==> config.mk <==
export PLATFORM = ihp-sg13g2
export DESIGN_NAME = add_seq_mult
export DESIGN_NICKNAME = d
export VERILOG_FILES = /design/src/rtl/add_seq_mult_pkg.sv /design/src/rtl/add_seq_mult_fsm.sv /design/src/rtl/add_seq_mult.sv
export SDC_FILE = /design/constraint.sdc
export NUM_CORES = 1
export LEC_CHECK = 0
export BUFFER_PORTS_ARGS = -buffer_cell sg13g2_buf_2
export CORE_UTILIZATION = 25
export DETAILED_ROUTE_END_ITERATION = 16
export MAX_ROUTING_LAYER = Metal4
export PLACE_DENSITY_LB_ADDON = 0.3
export REMOVE_ABC_BUFFERS = 1
export SYNTH_ARGS = -nofsm -noshare
export SYNTH_HDL_FRONTEND = slang
export SYNTH_HIERARCHICAL = 1
export SYNTH_SLANG_ARGS = --single-unit
==> constraint.sdc <==
create_clock -name clk -period 1.5 [get_ports clk]
set_clock_uncertainty 0.2 [all_clocks]
set_input_delay 0.225 -clock clk [delete_from_list [all_inputs] [get_ports clk]]
set_output_delay 0.225 -clock clk [all_outputs]
set_load 0.05 [all_outputs]
==> src/rtl/add_seq_mult_pkg.sv <==
// add_seq_mult_pkg: shared state encoding and default width for the sequenced multiplier
package add_seq_mult_pkg;
    localparam int WIDTH_DEF = 8;
    typedef enum logic [1:0] {IDLE = 2'd0, ADD = 2'd1, DONE = 2'd2} state_t;
endpackage

==> src/rtl/add_seq_mult_fsm.sv <==
// add_seq_mult_fsm: IDLE/ADD/DONE sequencer producing register enables and busy/done
// Ports: clk, rst (sync, active-high), start (accepted only in IDLE), cnt_zero (iteration count exhausted)
//        state (registered state), load_en (capture operands), add_en (accumulate step), busy, done
module add_seq_mult_fsm
    import add_seq_mult_pkg::*;
(
    input  logic       clk,
    input  logic       rst,
    input  logic       start,
    input  logic       cnt_zero,
    output logic [1:0] state,
    output logic       load_en,
    output logic       add_en,
    output logic       busy,
    output logic       done
);
    state_t r_state;
    logic   r_busy;
    logic   r_done;

    // busy/done are registered alongside the state so they mirror it without decode glitches
    always_ff @(posedge clk) begin
        if (rst) begin
            r_state <= IDLE;
            r_busy  <= 1'b0;
            r_done  <= 1'b0;
        end else begin
            case (r_state)
                IDLE: if (start) begin
                    r_state <= ADD;
                    r_busy  <= 1'b1;
                end
                ADD: if (cnt_zero) begin
                    r_state <= DONE;
                    r_busy  <= 1'b0;
                    r_done  <= 1'b1;
                end
                default: begin
                    r_state <= IDLE;
                    r_busy  <= 1'b0;
                    r_done  <= 1'b0;
                end
            endcase
        end
    end

    assign state   = r_state;
    assign load_en = (r_state == IDLE) && start;
    assign add_en  = (r_state == ADD) && !cnt_zero;
    assign busy    = r_busy;
    assign done    = r_done;
endmodule

==> src/rtl/add_seq_mult.sv <==
// add_seq_mult: multiplies a by b through b repeated additions of a into an accumulator
// Ports: clk, rst (sync, active-high), start (request), a/b (operands captured on accepted start)
//        busy (adding), done (one-cycle completion pulse), product (accumulator), ovf (sticky carry-out)
module add_seq_mult
    import add_seq_mult_pkg::*;
#(
    parameter int WIDTH = WIDTH_DEF
) (
    input  logic             clk,
    input  logic             rst,
    input  logic             start,
    input  logic [WIDTH-1:0] a,
    input  logic [WIDTH-1:0] b,
    output logic             busy,
    output logic             done,
    output logic [WIDTH-1:0] product,
    output logic             ovf
);
    logic [WIDTH-1:0] r_op_a;
    logic [WIDTH-1:0] r_cnt;
    logic [WIDTH-1:0] r_acc;
    logic             r_ovf;
    logic [1:0]       w_state;
    logic             w_load_en;
    logic             w_add_en;
    logic             w_cnt_zero;
    logic [WIDTH:0]   w_sum;

    assign w_cnt_zero = (r_cnt == '0);
    // extra top bit of the sum is the carry-out that feeds the sticky overflow
    assign w_sum      = {1'b0, r_acc} + {1'b0, r_op_a};

    add_seq_mult_fsm u_fsm (
        .clk      (clk),
        .rst      (rst),
        .start    (start),
        .cnt_zero (w_cnt_zero),
        .state    (w_state),
        .load_en  (w_load_en),
        .add_en   (w_add_en),
        .busy     (busy),
        .done     (done)
    );

    always_ff @(posedge clk) begin
        if (rst) begin
            r_op_a <= '0;
            r_cnt  <= '0;
            r_acc  <= '0;
            r_ovf  <= 1'b0;
        end else if (w_load_en) begin
            r_op_a <= a;
            r_cnt  <= b;
            r_acc  <= '0;
            r_ovf  <= 1'b0;
        end else if (w_add_en) begin
            r_acc  <= w_sum[WIDTH-1:0];
            r_ovf  <= r_ovf | w_sum[WIDTH];
            r_cnt  <= r_cnt - WIDTH'(1);
        end
    end

    // the unused 2'b11 encoding must never be reached and busy/done are exclusive
    always_ff @(posedge clk) begin
        if (!rst) assert (w_state != 2'b11 && !(busy && done));
    end

    assign product = r_acc;
    assign ovf     = r_ovf;
endmodule
### Word level (Yosys, flattened, before mapping)

Cells that the tools add are included.

* input port bits: 19
* bits in registers: 29

* equal/unequal tests: 3
* reductions and logical operators: 9
* $add $sub $neg: 2
* bitwise gates (word level): 2
* mux-type cells: 10

Operator list (number)
* 2-to-1 mux 8 bit: 2
* adder 8 x 8 -> 9 bit: 1
* zero test 8 bit: 1
* subtractor 8 x 1 -> 8 bit (second input constant): 1
* 2-to-1 mux 2 bit: 2
* one-hot mux 1 bit (2 select lines): 2
* one-hot mux 2 bit (2 select lines): 1
* AND reduction 2 bit: 2
* 2-to-1 mux 1 bit: 3
* == test 2 x 1 -> 1 bit (second input constant): 1
* logical AND 1 bit: 2
* zero test 2 bit: 1
* inequality test 2 x 1 -> 1 bit (second input constant): 1
* inequality test 2 bit (second input constant): 1
* nonzero test 2 bit: 1
* OR reduction 2 bit: 1
* zero test 1 bit: 1
* NOT 1 bit: 1
* bitwise OR 1 bit: 1

### Depth between registers and ports, before layout

Gate-level depths: netlist of run 1.

* depth in word-level cells: 5
* mapped depth: 11
* depth with buffers taken out: 11

### By module

The synthesis of run 1 kept the hierarchy.

Modules (own cells, without submodules)
* add_seq_mult: sequential area each 1224.7 um^2, area an instance 2620.0 um^2, instances 1, cells each 177
* add_seq_mult_fsm: sequential area each 147.0 um^2, area an instance 241.3 um^2, instances 1, cells each 15

### Worst setup path before layout of run 1

No wires, ideal clock.

* kind: reg2reg
* start point: register r_acc[0] (netlist: product[0])
* end point: register r_acc[7] (netlist: product[7])
* arrival time: 1290 ps
* clock period less this slack: 1612 ps
* slack: -112 ps
* cell stages (with the launch flop): 8
* required time: 1178 ps
* cell sequence: dfrbpq_1 -> and2_2 -> a221oi_1 -> o21ai_1 -> a21o_1 -> nand2_2 -> mux2_1 -> mux2_1

* longest elaborated chain between the ends: 1

Ends and longest elaborated chain
* start, declared: line add_seq_mult.sv:21 `logic [WIDTH-1:0] r_acc;`
* start signal, assigned: line add_seq_mult.sv:57 `r_acc <= w_sum[WIDTH-1:0];`
* adder 8 x 8 -> 9 bit: line add_seq_mult.sv:31 `assign w_sum = {1'b0, r_acc} + {1'b0, r_op_a};`

Every way passes these cells.
A chain may end at the register's enable or synchronous reset.

### Final worst setup path of run 1

* start point: register r_op_a[1]
* end point: register r_acc[7] (netlist: product[7])

* longest elaborated chain between the ends: 1

Ends and longest elaborated chain
* start, declared: line add_seq_mult.sv:19 `logic [WIDTH-1:0] r_op_a;`
* start signal, assigned: line add_seq_mult.sv:47 `r_op_a <= '0;`
* start signal, assigned: line add_seq_mult.sv:52 `r_op_a <= a;`
* adder 8 x 8 -> 9 bit: line add_seq_mult.sv:31

Every way passes these cells.

==> metrics.yaml, run 1 <==
dpl.cell_count: 264
ir_drop_mv: 2.55
power_frac_comb_pct: 17.8
die_h_um: 142
rows: 27
place_congestion: 0.592
tap-cell-count: 0
area_delta_synth_final_pct: 30.2
n_antenna_cell: 0
slowest_stage: "a221oi_1"
clk_latency_ns: 0.20
total_power_mw: 1.70
final_max_slew_viol_count: 0
die_width_um: 142
cts_buffers: 5
yosysWarnings: 4
dieArea_sq_um: 20100
swShare_pct: 20.8
initial_core_util_pct: 26.2
fin_nets: 304
grt_pass1_wl_um: 8530
drt_wl_total_um: 5280
p_seq_share_pct: 65.4
cts_max_level: 2
port_buffers: 29
first_pass_iters: 4
rsz0062_at_grt: "true"
seq_area_sq_um: 1380
hold_violations: 0
multi_input_area_sq_um: 1410
numClockSinks: 28
finish.utilization_pct: 34.2
period_share_pct: 101
cts_root_buffer: "buf_4"
coreArea_sq_um: 10900
slew_headroom_pct: 91.1
worst_pin_slew_ns: 0.224
viasPerCell: 4.84
drv_fanout: 0
place_worst_setup_slack_ns: -0.0530
internal_power_mw: 1.34
fillers: 736
track_usage_pct: 5.23
pwr-share-clk_pct: 16.8
cap_viol_max_count: 0
via_count: 1369
io_pins: 30
timing.critical_path.mode_cell: "mux2_1"
cpPeakStageDelay_ns: 0.22
fin_crit_ns: 1.52
setup_viol: 2
syn_area_sq_um: 2850
drt_iter0_drc: 26
outcome: "finished, violations left"
layout_setup_ws_ns: -0.0214
stdcell_count: 283
syn_avg_cell_area_sq_um: 14.9
clockBufferDepth: 2
syn_inst: 191
hpwl_um: 4100
wire_per_inst_um: 18.7
power_density_nw_per_um2: 457
switching_power_mw: 0.354
critPathKind: "flop to flop"
clk_pin_slew_ns: 0.05
endpoint_kind: "flop"
ant_nets: 0
grt_overflow: 0
cp_max_fo: 3
drc: 0
antenna_found_initial: 0
grt_max_degree: 9
violations: "setup timing"
worstPathArrival_ns: 1.40
grt_pass1_vias: 1463
crit_chain: "or2_1 > a221oi_1 > o21ai_1 > buf_2 > a21o_1 > nand2_2 > mux2_1 > mux2_1"
critPathRequiredTime_ns: 1.38
layout-drive-gt1-share_pct: 20.1
min_path_type: "primary input to flop"
whs_ns: 0.00493
startpoint_type: "flop"
fmax_ghz: 0.657
cts_tree: "done"
p_leak_nw: 460
==> final cells by class <==
class,instances,share of cell area [%]
Inverter,7,1.03
Tie cell,28,5.47
Clock buffer,5,1.95
Sequential cell,28,37.2
Timing Repair Buffer,69,16.5
Multi-Input combinational cell,146,37.8
==> state kept, by name, indices dropped and copies added (netlist names) <==
register     count
u_fsm/done       1
product          8
u_fsm/busy       1
u_fsm/state      1
r_cnt            8
ovf              1
r_op_a           8
==> routing by layer <==
layer   vias up  routed length [um]  track usage, %
Metal3        9                2390            6.51
Metal2      553                2820            8.81
Metal4        0                  68               0
Metal5        -                   0               -
Metal1      807                   -               -
==> critical path, delay by kind of cell, from the launching register on <==
kind                   cells  cell delay [ns]
AOI/OAI and AO/OA          3             0.46
buffers and inverters      1             0.10
muxes                      2             0.29
and+or+nand+nor            2             0.15
DFF                        1             0.20
==> worst paths after layout <==
check / from / to / slack, ns / cells past startpoint
worst max-delay path: r_op_a[1] / product[7] / -0.02 / 8
worst min-delay path: rst / r_cnt[7] / 0.005 / 2
worst max register to register: r_op_a[1] / product[7] / -0.02 / 8
worst min register to register: u_fsm/done / u_fsm/done / 0.10 / 2
==> power by group through the flow <==
stage          clock [mW]  sequential (mW)  combinational, mW
2_1_floorplan           0             1.13              0.155
3_3_place_gp            0             1.12              0.277
3_5_place_dp            0             1.12              0.278
4_1_cts             0.301             1.10              0.292
5_1_grt             0.324             1.11              0.339
6_report            0.286             1.11              0.302
==> placed cells by master, fill, tap and decap left out, types with 2 or more instances in the layout <==
master	n
a21o_1	4
a21oi_1	27
a21oi_2	3
and2_1	5
and2_2	2
buf_1	30
buf_2	33
buf_4	6
dfrbpq_1	22
dfrbpq_2	6
dlygate4sd3_1	5
inv_1	7
mux2_1	3
nand2_1	18
nand2b_1	13
nand3_1	3
nor2_1	30
nor2_2	4
o21ai_1	11
or2_1	3
tiehi	28
xnor2_1	5
xor2_1	7
==> metrics by stage <==
step / area, sq um / TNS, ns
after global routing: 3720 / -0.517
after global placement: 3430 / -0.0214
after detailed placement: 3430 / -0.0691
after CTS: 3630 / 0
final: 3720 / -0.0222
after floorplan: 2970 / -3.65
==> what timing repair did <==
| item | 4_1_cts | 5_1_grt |
|---|---|---|
| setup endpoints to repair | 3 | 12 |
| pin swaps | 3 | 12 |
| hold endpoints to repair | 5 | 0 |
| hold buffers | 5 | 0 |
| setup buffers | 5 | 4 |
| resized for setup | 3 | 15 |
(Power assumes the default switching activity.)
==> run 2: changes to the inputs <==
--- a/config.mk
+++ b/config.mk
@@ -8,6 +8,7 @@
 export BUFFER_PORTS_ARGS = -buffer_cell sg13g2_buf_2
 export CORE_UTILIZATION = 25
 export DETAILED_ROUTE_END_ITERATION = 16
+export GPL_ROUTABILITY_DRIVEN = 0
 export MAX_ROUTING_LAYER = Metal4
 export PLACE_DENSITY_LB_ADDON = 0.3
 export REMOVE_ABC_BUFFERS = 1
@@ -15,3 +16,4 @@
 export SYNTH_HDL_FRONTEND = slang
 export SYNTH_HIERARCHICAL = 1
 export SYNTH_SLANG_ARGS = --single-unit
+export TNS_END_PERCENT = 30
==> run 2 against run 1 <==
Largest power group unchanged; critical endpoint unchanged; maximum frequency decreased by 0.63%; critical path type unchanged; the run still ends with setup timing unresolved; worst hold slack lost 0.0015 ns; clock power about the same; power fell by 0.59%; largest cell class unchanged; global-route usage hardly changed; critical path depth unchanged.
==> metrics.yaml, run 2 (synthesized netlist as in run 1, its figures left out) <==
final_cell_area_sq_um: 3680
clk_latency_ns: 0.20
grt_overflow: 0
dpl.cell_count: 264
startpoint_type: "flop"
rrSetupSlack_ns: -0.03
p_seq_share_pct: 65.6
die_h_um: 142
power_frac_comb_pct: 17.4
critPathRequiredTime_ns: 1.39
dieArea_sq_um: 20100
layout_commonest_cell: "buf_2"
worstPathArrival_ns: 1.42
viasPerCell: 4.85
cts_buffers: 5
ant_nets: 0
dr_wl_metal3_um: 2360
track_usage_pct: 5.21
internal_power_mw: 1.33
r2r_cells: 8
antenna_found_initial: 0
critPathKind: "flop to flop"
endpoint_kind: "flop"
numClockSinks: 28
clk_pin_slew_ns: 0.05
setup_viol: 4
p_leak_nw: 462
clockBufferDepth: 2
fmax_ghz: 0.653
total_power_mw: 1.69
drt_wl_total_um: 5240
drv_fanout: 0
violations: "setup timing"
hpwl_um: 4100
endpoint: "product[7]"
tns_ns: -0.0822
min_path_type: "primary input to flop"
drc: 0
cap_viol_max_count: 0
grt_pass1_vias: 1453
port_buffers: 29
crit_path_start: "r_op_a[1]"
tap-cell-count: 0
cpPeakStageDelay_ns: 0.23
slew_headroom_pct: 90.6
grt_max_degree: 9
rows: 27
cts_root_buffer: "buf_4"
grt_pass1_wl_um: 8470
fin_nets: 301
cts_tree: "done"
initial_core_util_pct: 26.2
outcome: "finished, violations left"
final_max_slew_viol_count: 0
ir_drop_mv: 2.27
first_pass_iters: 4
area_delta_synth_final_pct: 29.0
metal2Wirelength_um: 2830
worst_pin_slew_ns: 0.235
timing.critical_path.mode_cell: "mux2_1"
switching_power_mw: 0.353
cts_max_level: 2
die_width_um: 142
io_pins: 30
cp_max_fo: 4
r2r_end: "product[7]"
r2r_start: "r_op_a[1]"
fillers: 733
via_count: 1357
wl_metal4_um: 51
place_area_sq_um: 3430
swShare_pct: 20.9
rsz0062_at_grt: "true"
n_antenna_cell: 0
period_share_pct: 102
final_cell_mix: "buf_2, nor2_1, tiehi, a21oi_1, buf_1"
stdcell_count: 280
layout_setup_ws_ns: -0.0310
slowest_stage: "a221oi_1"
hold_violations: 0
coreArea_sq_um: 10900
pwr-share-clk_pct: 17.0
crit_chain: "or2_1 > a221oi_1 > o21ai_1 > buf_2 > a21o_1 > nand2_2 > mux2_1 > mux2_1"
layout-drive-gt1-share_pct: 18.2
fin_crit_ns: 1.53
power_density_nw_per_um2: 459
wire_per_inst_um: 18.7
drt_iter0_drc: 33
[run 2: area by class of cell]
| class | instances | area, sq um | area share (%) |
|---|---|---|---|
| clock buffer | 5 | 72.6 | 1.97 |
| inverter | 7 | 38.1 | 1.03 |
| timing repair buffer | 66 | 591 | 16.1 |
| multi-input combinational | 146 | 1400 | 38.0 |
| sequential | 28 | 1380 | 37.4 |
| tie | 28 | 203 | 5.52 |
[run 2: per-layer routing]
metal / vias to the layer above / global-route usage (%) / share of wire, %
Metal1: 800 / - / -
Metal2: 548 / 8.74 / 54
Metal3: 9 / 6.49 / 45
Metal4: 0 / 0 / 0.97
Metal5: - / - / 0
[run 2: power by group through the flow]
| stage | Clock [mW] | Sequential (mW) | Combinational, mW |
|---|---|---|---|
| after floorplan | 0 | 1.13 | 0.155 |
| after global placement | 0 | 1.12 | 0.277 |
| after detailed placement | 0 | 1.12 | 0.278 |
| after CTS | 0.301 | 1.11 | 0.290 |
| after global routing | 0.324 | 1.11 | 0.333 |
| final | 0.287 | 1.11 | 0.294 |
[run 2: worst min-delay path by stage]
stage,slack [ns],start,depth (start not counted),to
2_1_floorplan,0.08,rst,1,r_op_a[0]
3_3_place_gp,0.09,u_fsm/done,2,u_fsm/done
3_5_place_dp,0.09,u_fsm/done,2,u_fsm/done
4_1_cts,0.001,a[5],3,r_op_a[5]
5_1_grt,0.001,a[3],3,r_op_a[3]
6_report,0.003,rst,2,r_cnt[7]
[run 2: stage by stage]
stage                     util [%]  hold slack (ns)  worst slack (ns)
after floorplan                  -           0.0777            -0.294
after CTS                     33.3         0.000994          0.000778
after global routing          33.9          0.00106            -0.144
after detailed placement      31.6           0.0940           -0.0530
after global placement        31.6           0.0864           -0.0214
final                         33.9          0.00341           -0.0310
[run 2: critical path: cells and delay by family (launching register included)]
| family | cells | cell delay, ns |
|---|---|---|
| mux | 2 | 0.29 |
| compound gates | 3 | 0.47 |
| flops | 1 | 0.21 |
| simple gates | 2 | 0.15 |
| buf+inv | 1 | 0.10 |
[run 2: what timing repair did]
| item | CTS | global route |
|---|---|---|
| endpoints found under the hold margin | 5 | 0 |
| pin swaps | 4 | 8 |
| endpoints found under the setup margin | 3 | 12 |
| gates resized for setup | 4 | 8 |
| setup buffers | 3 | 3 |
| hold buffers | 5 | 0 |
==> run 3: changes to the inputs <==
==> constraint.sdc (replaced) <==
create_clock -name clk -period 1.3 [get_ports clk]
set_clock_uncertainty 0.2 [all_clocks]
set_input_delay 0.195 -clock clk [delete_from_list [all_inputs] [get_ports clk]]
set_output_delay 0.195 -clock clk [all_outputs]
set_load 0.05 [all_outputs]
==> run 3 against run 2 <==
The run still ends with setup timing unresolved; critical path depth rose by 2; worst hold slack better by 0.068 ns; cell count increased by 19%; first-iteration DRC count down 6.1%; wire length grew 12%; setup slack worse by 0.18 ns; register-to-register slack lost 0.18 ns; maximum frequency increased by 1.6%; non-clock buffer count grew 52; design area up 16%; critical endpoint is now product[4]; highest routed layer unchanged.
==> metrics.yaml, run 3 (synthesized netlist as in run 1, its figures left out) <==
wire_per_inst_um: 17.7
total_power_mw: 2.07
layout_commonest_cell: "buf_1"
cp_max_fo: 3
cts_tree: "done"
p_leak_nw: 428
period_share_pct: 116
final_max_slew_viol_count: 0
io_pins: 30
hpwl_um: 4340
cap_viol_max_count: 0
wl_metal4_um: 41
cpPeakStageDelay_ns: 0.19
outcome: "finished, violations left"
drc: 0
drt_iter0_drc: 31
dpl.cell_count: 291
place_area_sq_um: 3660
layout-drive-gt1-share_pct: 22.0
fmax_ghz: 0.664
power_density_nw_per_um2: 484
tns_ns: -1.77
ant_nets: 0
cts_root_buffer: "buf_4"
grt_pass1_wl_um: 9570
fin_nets: 353
die_h_um: 142
final_cell_mix: "buf_1, buf_2, nor2_1, tiehi, a21oi_1"
n_antenna_cell: 0
drv_fanout: 0
finish.utilization_pct: 39.4
drt_wl_total_um: 5890
place_worst_setup_slack_ns: -0.220
whs_ns: 0.0715
grt_max_degree: 9
critPathKind: "flop to flop"
violations: "setup timing"
setup_viol: 16
port_buffers: 29
numClockSinks: 28
rsz0062_at_grt: "true"
clk_latency_ns: 0.19
fin_crit_ns: 1.51
hold_violations: 0
timing.critical_path.mode_cell: "buf_2"
rows: 27
cts_buffers: 5
startpoint_type: "flop"
via_count: 1563
stdcell_count: 332
cts_max_level: 2
metal2Wirelength_um: 3320
initial_core_util_pct: 26.2
critPathRequiredTime_ns: 1.18
dieArea_sq_um: 20100
dr_wl_metal3_um: 2520
crit_chain: "buf_2 > and2_1 > a221oi_1 > buf_2 > o21ai_1 > buf_2 > and2_2 > xor2_1 > a21oi_1 > nand2b_1"
grt_pass1_vias: 1666
min_path_type: "primary input to flop"
clk_pin_slew_ns: 0.05
path_buf_inv: 3
layout_setup_ws_ns: -0.207
die_width_um: 142
tap-cell-count: 0
worstPathArrival_ns: 1.39
grt_overflow: 0
first_pass_iters: 4
clockBufferDepth: 2
critical_path.top_delay_family: "buffers and inverters"
final_cell_area_sq_um: 4290
area_delta_synth_final_pct: 50.2
worst_pin_slew_ns: 0.178
slew_headroom_pct: 92.9
endpoint_kind: "flop"
viasPerCell: 4.71
ir_drop_mv: 6.52
antenna_found_initial: 0
coreArea_sq_um: 10900
track_usage_pct: 5.83
slowest_stage: "dfrbpq_2"
## run 3: power by group
| group | internal [mW] | switching [mW] |
|---|---|---|
| combinational | 0.243 | 0.228 |
| sequential | 1.25 | 0.0275 |
| clock | 0.143 | 0.185 |
## run 3: layout make-up
type | instances | area [sq um]
multi-input combinational | 146 | 1430
tie | 28 | 203
fill | 729 | 6590
timing repair buffer | 118 | 1150
clock buffer | 5 | 72.6
inverter | 7 | 43.5
sequential | 28 | 1380
## run 3: path summary, 6_finish.rpt
check,start,to,slack [ns],cells after the start
min reg2reg,u_fsm/done,u_fsm/done,0.10,2
min,start,u_fsm/busy,0.07,4
max reg2reg,r_op_a[1],product[4],-0.21,10
max,r_op_a[1],product[4],-0.21,10
## run 3: layer usage
layer	GRT usage [%]	part of all wire (%)
Metal2	10.5	56
Metal3	6.76	43
Metal4	0	0.70
Metal5	-	0
## run 3: what timing repair did
| action | 4_1_cts | 5_1_grt |
|---|---|---|
| resized for setup | 16 | 16 |
| setup endpoints to repair | 17 | 23 |
| setup buffers | 9 | 12 |
| pin swaps | 12 | 10 |
| hold buffers | 17 | 0 |
| endpoints found under the hold margin | 16 | 0 |
## run 3: worst register-to-register path: cells and delay by family, from the launching register on
family / cells / stage delay [ns]
compound gates: 3 / 0.28
xor+xnor: 1 / 0.14
buf+inv: 3 / 0.30
flops: 1 / 0.19
simple gates: 3 / 0.29
